$ cat config.mk
export PLATFORM = ihp-sg13g2
export DESIGN_NAME = mult_accum
export DESIGN_NICKNAME = d
export VERILOG_FILES = /design/src/rtl/mult_accum.sv
export SDC_FILE = /design/constraint.sdc
export NUM_CORES = 1
export LEC_CHECK = 0
export BUFFER_PORTS_ARGS = -buffer_cell sg13g2_buf_4
export CAP_MARGIN = 20
export CORE_MARGIN = 20
export CORE_UTILIZATION = 45
export DETAILED_ROUTE_END_ITERATION = 16
export PLACE_DENSITY_LB_ADDON = 0.08
export SYNTH_ARGS = -nofsm -noshare
export SYNTH_HDL_FRONTEND = slang
export SYNTH_SLANG_ARGS = --single-unit
$ cat constraint.sdc
create_clock -name clk -period 1.49 [get_ports clk]
set_input_delay 0.2235 -clock clk [delete_from_list [all_inputs] [get_ports clk]]
set_output_delay 0.2235 -clock clk [all_outputs]
set_load 0.005 [all_outputs]
$ cat src/rtl/mult_accum.sv
// Windowed signed accumulator for 2x2 multiplier products.
// Sums N_TERMS products with saturation, then holds the result for a handshake.
module mult_accum #(
    parameter int N_TERMS = 4,
    parameter int ACC_W   = 8
) (
    input  logic             clk,
    input  logic             rst_n,
    input  logic [3:0]       y,
    input  logic             in_valid,
    output logic             in_ready,
    output logic [ACC_W-1:0] acc_out,
    output logic             out_valid,
    input  logic             out_ready,
    output logic             sat
);

    typedef enum logic {ACC, HOLD} state_t;

    localparam logic [7:0] LAST = 8'(N_TERMS - 1);

    state_t           r_state;
    logic [ACC_W-1:0] r_sum;
    logic [7:0]       r_cnt;
    logic             r_flag;
    logic [ACC_W-1:0] r_acc_out;
    logic             r_sat;

    logic [ACC_W:0]   w_ext;
    logic [ACC_W:0]   w_full;
    logic             w_ovf;
    logic [ACC_W-1:0] w_sum;
    logic             w_flag;

    // One guard bit catches overflow; its sign picks the clamp direction.
    always_comb begin
        w_ext  = {{(ACC_W - 3){y[3]}}, y};
        w_full = {r_sum[ACC_W-1], r_sum} + w_ext;
        w_ovf  = w_full[ACC_W] ^ w_full[ACC_W-1];
        w_sum  = w_full[ACC_W-1:0];
        if (w_ovf) begin
            w_sum = w_full[ACC_W] ? {1'b1, {(ACC_W - 1){1'b0}}}
                                  : {1'b0, {(ACC_W - 1){1'b1}}};
        end
        w_flag = r_flag | w_ovf;
    end

    always_ff @(posedge clk or negedge rst_n) begin
        if (!rst_n) begin
            r_state   <= ACC;
            r_sum     <= '0;
            r_cnt     <= '0;
            r_flag    <= 1'b0;
            r_acc_out <= '0;
            r_sat     <= 1'b0;
        end else begin
            unique case (r_state)
                ACC: begin
                    if (in_valid) begin
                        if (r_cnt == LAST) begin
                            r_acc_out <= w_sum;
                            r_sat     <= w_flag;
                            r_state   <= HOLD;
                        end else begin
                            r_sum  <= w_sum;
                            r_cnt  <= r_cnt + 8'd1;
                            r_flag <= w_flag;
                        end
                    end
                end
                HOLD: begin
                    if (out_ready) begin
                        r_sum   <= '0;
                        r_cnt   <= '0;
                        r_flag  <= 1'b0;
                        r_state <= ACC;
                    end
                end
            endcase
        end
    end

    assign in_ready  = (r_state == ACC);
    assign out_valid = (r_state == HOLD);
    assign acc_out   = r_acc_out;
    assign sat       = r_sat;

endmodule

Word-level counts from Yosys, hierarchy flattened

Cells that the tools add are included.

Flip-flop bits (word level): 27
Input port bits: 8
Logic and storage cells: 34
Output and inout port bits: 11

Reductions and logical operators: 2
Bitwise logic cells: 3
Equal/unequal tests: 4
$add $sub $neg: 2
Mux-type cells: 17

Operator list:

| kind                                                                   | count |
|---|---|
| 8-bit two-way mux                                                      | 7 |
| 8-bit case mux with 2 select lines                                     | 2 |
| 8-bit by 4-bit adder with 9-bit output                                 | 1 |
| 8-bit by 1-bit adder with 8-bit output (second input constant)         | 1 |
| 8-bit by 2-bit equality test with 1-bit output (second input constant) | 1 |
| 1-bit two-way mux                                                      | 6 |
| 2-bit inequality test (second input constant)                          | 3 |
| 3-bit AND reduction                                                    | 2 |
| 1-bit case mux with 2 select lines                                     | 2 |
| 1-bit inverter                                                         | 1 |
| 1-bit OR                                                               | 1 |
| 1-bit bitwise XOR                                                      | 1 |

Logic depth before layout (Yosys ltp)

Gate-level depths: netlist of the first run.

Depth in word-level cells: 6
Depth in mapped cells: 7
Gate-level depth less buffers: 5

Worst setup path before layout of the first run

OpenSTA, ideal clock, no wires.

Path kind: flip-flop to flip-flop
From: reg r_cnt[4]
To: reg r_sum[3]
Data required time: 1.363 ns
Buffers on the path: 1
Period minus slack after synthesis: 1.169 ns
Data arrival time: 1.041 ns
Cell stages (with the launch flop): 7
Slack: 0.321 ns
Cells stage by stage: dfrbpq_1 > or4_2 > or3_2 > a22oi_1 > buf_8 > a22oi_1 > o21ai_1

Word-level cells in the longest chain between the ends: 3

RTL lines:

| what                                           | line | source |
|---|---|---|
| start, declared                                | 24   | `logic [7:0] r_cnt;` |
| start signal, assigned                         | 66   | `r_cnt <= r_cnt + 8'd1;` |
| 8-bit by 2-bit equality test with 1-bit output | 60   | `if (r_cnt == LAST) begin` |
| 2-bit inequality test (no source line)         | -    |  |
| 3-bit AND reduction (no source line)           | -    |  |
| end signal, assigned                           | 65   | `r_sum <= w_sum;` |
| end, declared                                  | 23   | `logic [ACC_W-1:0] r_sum;` |

Every way passes these cells.
A chain may end at the register's enable or synchronous reset.

Worst setup path after layout of the first run

From: reg r_cnt[4]
To: reg r_acc_out[4] (netlist: acc_out[4])

Word-level cells in the longest chain between the ends: 2

RTL lines:

| what                                           | line | source |
|---|---|---|
| 8-bit by 2-bit equality test with 1-bit output | 60   |  |
| 3-bit AND reduction (no source line)           | -    |  |
| end signal, assigned                           | 61   | `r_acc_out <= w_sum;` |
| end, declared                                  | 26   | `logic [ACC_W-1:0] r_acc_out;` |

Every way passes these cells.

==> parameters.txt, run 1 <==
Parameter                              Value

Run status
  Status ... complete, no violations

Route
  Remaining antenna violation count ... 0
  Metal3 WL ... 3260 um
  Topmost layer with routed signal wires ... Metal5
  DRC violations left ... 0
  Total Metal4 wirelength after detailed routing ... 183 um
  Initial drt markers ... 75
  Overall via count from detail_route ... 1,764
  Number of iterations in the first detailed-routing pass ... 4
  Routed wire length ... 6850 um
  Metal2 wire length ... 3400 um
  Ratio of routed vias to standard cells ... 6.76
  Per-cell routed wire length ... 26.2 um

Critical path
  Type of the worst setup path ... reg -> reg
  Data arrival time at the worst-slack endpoint ... 1450 ps
  Required time of the worst setup path ... approximately 1600 ps
  CP max FO ... 6
  Crit end category ... flop
  CP Launch Type ... flop

Floorplan
  N_taps ... 0
  Floorplan die area ... around 0.016 mm^2
  Y dimension of the die ... between 100 and 150 um
  Width of the chip ... 127 um
  Number of standard-cell rows in the floorplan ... 22
  Initial core utilization ... 0.470
  Core ar. ... slightly above 0.007 mm^2
  I/O Pins ... 19

Global routing
  Initial antenna violation count ... 0
  Maximum number of pins on one net before global-route repair ... 9
  Global-route wire length before repair ... around 11,000 um
  Via count of the first global-routing pass ... 1,772
  Gr ovfl total ... 0
  Total track usage ... 0.0604

Logic synthesis
  Number of standard cells after synthesis ... 226
  Ranking of synthesized cells by area ... dfrbpq_1 39%, nand2_1 7.1%, o21ai_1 7.0%, a21oi_1 3.8%, buf_8 2.8%
  Post-Synthesis Net Count ... 234
  Synthesized area divided by synthesized cell count ... 15.0 um^2
  Sequential share of the synthesized area ... 0.391
  Synth Register Bits ... 27
  Fraction of synthesized cell area taken by the top area cell type ... 0.391
  Top cell types by occurrence after synthesis ... 33 x nand2_1, 27 x dfrbpq_1, 26 x o21ai_1
  Count leader, synth ... nand2_1
  Number of different library cells in the post-synthesis netlist ... 36
  Top cell type by total area after synthesis ... dfrbpq_1
  Combined area of all synthesized cells ... 0.00338 mm^2
  Main flop type after synthesis ... dfrbpq_1
  YS warnings ... 1

Power
  Maximum ir drop on the vdd rail ... 4990 uV
  Reported net switching power ... 857 uW
  Internal cell power ... 1960 uW
  Power density relative to cell area ... between 700 and 800 mW/mm^2
  Leakage ... 0.230 uW
  Clock network fraction of total power ... 0.100
  Switching Fraction ... 0.304
  Share of power burned in combinational logic ... 0.346
  Share of power burned in registers ... 0.554

STA
  Min Tclk post-route ... between 1000 and 1500 ps
  Unrepaired setup endpoints after global routing ... false
  Max-fanout violation count ... 0
  Number of endpoints with negative hold slack in the final report ... 0
  Portion of the clock cycle consumed by the worst path in the final layout ... 0.926
  Tightest Pin Transition ... between 300 and 400 ps
  Final setup fails ... 0
  Relative slew slack ... 0.863
  Final setup skew ... 7.29 ps
  Final worst hold slack ... 204 ps
  Final total negative setup slack ... 0 ps
  Maximum achievable frequency ... 725 MHz
  Pins Over Slew Limit ... 0

Placement
  Count of buffers from port buffering ... 18
  Post-DP HPWL ... 5410 um
  Routability congestion estimate ... 0.493

Clock network
  Clock tree from TritonCTS ... built
  H-tree levels ... 2
  Root buffer cell ... buf_4
  Clock slew at reported path FFs ... around 50 ps
  # Post-CTS Setup Buffers ... 0
  CTS Buf Count ... 5
  Sink count of the clock tree ... 27
  Maximum buffer depth of the clock tree ... 2
  Worst-skew pair later-pin latency ... 200 ps

Worst hold path
  Worst min-delay path category ... in -> reg

Finish
  Total Nets Final ... 270
  Diode count ... 0
  Area growth syn-to-layout ... 10.3%
  Fillers ... about 440
  Fraction of final layout cells sized beyond drive strength 1 ... 0.134

Run
  Max-cap violation count ... 0
registers in the layout, summed over array words and instances, names as in the netlist:
| name | count |
|---|---|
| acc_out | 8 |
| out_valid | 1 |
| r_cnt | 8 |
| r_flag | 1 |
| r_sum | 8 |
| sat | 1 |
what timing repair did:
| action | CTS | global route |
|---|---|---|
| gates resized for setup | 0 | 1 |
| endpoints found under the setup margin | 0 | 1 |
| hold buffers | 0 | 0 |
per-layer routing:
| layer | track usage | vias to the layer above |
|---|---|---|
| Metal1 | - | 914 |
| Metal2 | 0.142 | 810 |
| Metal3 | 0.102 | 38 |
| Metal4 | 0.00328 | 2 |
| Metal5 | 0 | - |
critical path, cell delays in order, from the launching register on:
cell and delay, ps:
dfrbpq_1 230, or4_2 310, nor3_2 180, nand2_1 190, buf_1 180, nand2_1 60
nand4_1 100
layout by cell type, fill, tap and decap left out, drive strengths merged, types with 4 or more instances in the layout:
cell	count
buf	43
nor3	6
a21oi	14
nor4	5
inv	6
dfrbpq	27
a21o	5
a221oi	5
mux2	4
or4	6
nand3b	4
nand2	35
nor2b	5
and2	10
nand3	9
or3	5
nand2b	6
nand4	7
nor2	12
a22oi	8
xnor2	4
o21ai	26
cell families after synthesis:
| group | after synthesis | synth area share |
|---|---|---|
| AOI/OAI and AO/OA | 58 | 0.173 |
| buffers and inverters | 14 | 0.0521 |
| and+or+nand+nor | 116 | 0.331 |
| xor gates and xnor gates | 7 | 0.0301 |
| DFF | 27 | 0.391 |
| muxes | 4 | 0.0225 |
power by group through the flow:
stage / registers [uW] / clock network, uW / logic (uW)
3_5_place_dp: 1580 / 0 / 956
2_1_floorplan: 1520 / 0 / 719
3_3_place_gp: 1570 / 0 / 945
6_report: 1560 / 282 / 975
5_1_grt: 1590 / 322 / 1080
4_1_cts: 1560 / 292 / 967
per-stage QoR:
step | total power, uW | setup slack (ps) | std cells | util | area (um^2)
final | 2820 | 110 | 261 | 0.519 | 3730
after global routing | 2990 | 3.97 | 261 | 0.519 | 3730
after CTS | 2820 | 82.9 | 261 | 0.517 | 3720
after detailed placement | 2540 | 81.2 | 255 | 0.507 | 3640
after global placement | 2510 | 139 | 255 | 0.507 | 3640
after floorplan | 2240 | 321 | 226 | - | 3380
area by class of cell:
type	instances	area, um^2	area share
multi-input cells	185	1890	0.508
flip-flops and latches	27	1320	0.355
repair buffers	38	408	0.109
clock buffers	5	72.6	0.0195
inverters	5	27.2	0.00730
clock inverters	1	5.44	0.00146
worst paths after layout:
path | start | to | slack (ps) | depth (start not counted)
min in group asynchronous | rst_n | r_sum[6] | 230 | 1
worst max register to register | r_cnt[4] | acc_out[4] | 110 | 6
worst min-delay path | out_ready | out_valid | 200 | 2
max in group asynchronous | rst_n | r_sum[0] | 960 | 2
worst min register to register | acc_out[1] | acc_out[1] | 290 | 2
worst max-delay path | r_cnt[4] | acc_out[4] | 110 | 6
Note: power is estimated with default switching activity, not from simulation.
==> run 2: changes to the inputs <==
--- a/config.mk
+++ b/config.mk
@@ -5,11 +5,13 @@
 export SDC_FILE = /design/constraint.sdc
 export NUM_CORES = 1
 export LEC_CHECK = 0
+export ABC_AREA = 1
 export BUFFER_PORTS_ARGS = -buffer_cell sg13g2_buf_4
 export CAP_MARGIN = 20
 export CORE_MARGIN = 20
 export CORE_UTILIZATION = 45
 export DETAILED_ROUTE_END_ITERATION = 16
+export MAX_ROUTING_LAYER = Metal4
 export PLACE_DENSITY_LB_ADDON = 0.08
 export SYNTH_ARGS = -nofsm -noshare
 export SYNTH_HDL_FRONTEND = slang
==> run 2 against run 1 <==
  * Sequential power barely moved
  * Cell area fell by 17%
  * Clock power fell by 1%
  * Synthesized area fell by 20%
  * Non-clock buffer count fell by 7
  * Critical path type unchanged
  * Sequential share of layout area rose by 7.4 points
==> parameters.txt, run 2 <==
Parameter                              Value

Run status
  Status ... complete, no violations

Logic synthesis
  Sequential share of the synthesized area ... 0.488
  Largest family of logic cells by synthesized area ... simple AND/OR/NAND/NOR gates
  Post-synthesis share of cell area spent on and, or, nand and nor gates ... 0.355
  Synth Register Bits ... 27
  Synthesized area divided by synthesized cell count ... roughly 14 um^2
  Ranking of synthesized cells by area ... dfrbpq_1 49%, nand2_1 24%, inv_1 3.2%, nor2_1 3.2%, xor2_1 3.2%
  YS warnings ... 1
  Top cell type by total area after synthesis ... dfrbpq_1
  Number of different library cells in the post-synthesis netlist ... 21
  Number of standard cells after synthesis ... 195
  Fraction of synthesized cell area taken by the top area cell type ... 0.488
  Count leader, synth ... nand2_1
  Complex-gate fraction of the synthesized area ... 0.0502
  Xor/xnor cell area share of the yosys netlist ... 0.0482
  Portion of netlist area occupied by mux cells ... 0
  Post-Synthesis Net Count ... 203
  Combined area of all synthesized cells ... 0.00271 mm^2
  Top cell types by occurrence after synthesis ... 88 x nand2_1, 27 x dfrbpq_1, 16 x inv_1
  Main flop type after synthesis ... dfrbpq_1

STA
  Portion of the clock cycle consumed by the worst path in the final layout ... 0.922
  Final setup skew ... around 8.2 ps
  Final setup fails ... 0
  Maximum achievable frequency ... 728 MHz
  Min Tclk post-route ... 1370 ps
  Pins Over Slew Limit ... 0
  Relative slew slack ... 0.900
  Number of endpoints with negative hold slack in the final report ... 0
  Tightest Pin Transition ... 250 ps
  Max-fanout violation count ... 0

Critical path
  FF-to-FF path depth ... 8
  Crit end category ... flop
  CP max FO ... 8
  Cell repeated most along the worst path ... nand2_1
  Required time of the worst setup path ... 1570 ps
  Total stage count of the critical path ... 8
  Data arrival time at the worst-slack endpoint ... 1450 ps
  Cells along the critical path ... nor4_1, nand4_1, nand3_1, nand2_2, inv_1, buf_2, nand2_1, nand2_1
  CP Launch Type ... flop
  Critical path's top delay family ... simple AND/OR/NAND/NOR gates
  Critical-path top delay cell ... nor4_1
  Max stage delay on crit path ... 230 ps
  Combined buffer and inverter count along the critical path ... 2
  Type of the worst setup path ... reg -> reg

Power
  Power density relative to cell area ... 901 mW/mm^2
  Switching Fraction ... 0.291
  Total design power ... 2780 uW
  Reported net switching power ... between 800 and 900 uW
  Internal cell power ... 1970 uW
  Maximum ir drop on the vdd rail ... 15,200 uV
  Share of power burned in combinational logic ... 0.342
  Leakage ... 0.166 uW
  Clock network fraction of total power ... 0.100
  Share of power burned in registers ... 0.558

Route
  Per-cell routed wire length ... 20.2 um
  Routed wire length ... around 4600 um
  DRC violations left ... 0
  Initial drt markers ... 53
  Ratio of routed vias to standard cells ... 5.63
  Overall via count from detail_route ... 1,283
  Number of iterations in the first detailed-routing pass ... 4
  Remaining antenna violation count ... 0

Finish
  Utilization after layout ... 0.556
  Most frequent cells in the layout ... 88 x nand2_1, 27 x dfrbpq_1, 24 x buf_4, 17 x inv_1, 12 x nor2_1
  Fraction of final layout cells sized beyond drive strength 1 ... 0.145
  Most frequent standard cell in the layout excluding fill and tap cells ... nand2_1
  Area growth syn-to-layout ... 13.9%
  Diode count ... 0
  Area of all placed cells without fillers ... 0.00309 mm^2
  Total Nets Final ... 237

Clock network
  Maximum buffer depth of the clock tree ... 2
  Worst-skew pair later-pin latency ... 200 ps
  H-tree levels ... 2
  Sink count of the clock tree ... 27
  Clock slew at reported path FFs ... 50 ps
  Clock tree from TritonCTS ... built
  Root buffer cell ... buf_4
  CTS Buf Count ... 5

Global routing
  Total track usage ... 0.0689
  Via count of the first global-routing pass ... 1,361
  Global-route wire length before repair ... 7780 um
  Gr ovfl total ... 0
  Maximum number of pins on one net before global-route repair ... 9
  Initial antenna violation count ... 0

Floorplan
  Initial core utilization ... 0.488
  N_taps ... 0
  Number of standard-cell rows in the floorplan ... 19
  Core ar. ... around 0.0056 mm^2
  Floorplan die area ... 0.0138 mm^2
  Width of the chip ... 118 um
  Y dimension of the die ... 118 um
  I/O Pins ... 19

Worst hold path
  Worst min-delay path category ... in -> reg
  Hold path cells ... 2

Placement
  Post-DP HPWL ... around 3600 um
  Routability congestion estimate ... 0.603
  Count of buffers from port buffering ... 18
  Placed cell area ... 0.00300 mm^2

Run
  Max-cap violation count ... 0
## run 2: cell count changes in the layout (fill, tap and decap cells not counted), sizes merged, moves of 6 or more
cell	change
a22oi	-8
and2	-10
buf	-7
inv	+12
nand2	+58
o21ai	-20
or4	-6
## run 2: cell type report
| cell class | instances | area [um^2] |
|---|---|---|
| Fill cell | 330 | 2460 |
| Multi-Input combinational cell | 147 | 1230 |
| Clock buffer | 5 | 72.6 |
| Sequential cell | 27 | 1320 |
| Inverter | 17 | 94.3 |
| Timing Repair Buffer | 31 | 365 |
| Clock inverter | 1 | 5.44 |
## run 2: logic make-up (layout without fill, tap and decap cells)
group | after synthesis | count (layout)
AOI/OAI and AO/OA | 15 | 15
buffers and inverters | 21 | 54
xor gates and xnor gates | 9 | 9
DFF | 27 | 27
and+or+nand+nor | 123 | 123
## run 2: power groups by stage
stage / Sequential [uW] / Combinational, uW / Clock (uW)
2_1_floorplan: 1530 / 644 / 0
3_3_place_gp: 1560 / 916 / 0
3_5_place_dp: 1570 / 935 / 0
4_1_cts: 1560 / 948 / 285
5_1_grt: 1580 / 1080 / 311
6_report: 1550 / 950 / 278
## run 2: stage by stage
stage / setup slack, ps / cells / hold WS (ps) / setup TNS, ps
after detailed placement: 25.9 / 222 / 288 / 0
final: 116 / 228 / 181 / 0
after CTS: 86.0 / 228 / 173 / 0
after global routing: -5.69 / 228 / 173 / -11.0
after global placement: 73.1 / 222 / 285 / 0
after floorplan: 301 / 195 / 267 / 0
## run 2: what timing repair did
action / in CTS / in global routing
setup endpoints to repair: 0 / 15
setup buffers: 0 / 1
gates resized for setup: 0 / 0
hold buffers: 0 / 0
## run 2: path summary, 6_finish.rpt
| check | from | to | slack, ps |
|---|---|---|---|
| max reg2reg | r_cnt[4] | r_sum[0] | 120 |
| min in group asynchronous | rst_n | acc_out[0] | 230 |
| min | out_ready | out_valid | 180 |
| max | r_cnt[4] | r_sum[0] | 120 |
| min reg2reg | acc_out[4] | acc_out[4] | 300 |
| max in group asynchronous | rst_n | r_sum[5] | 940 |
## run 2: layer usage
metal,track usage,wire length (um)
Metal2,0.121,2450
Metal3,0.0817,2120
Metal4,0,42
Metal5,-,0
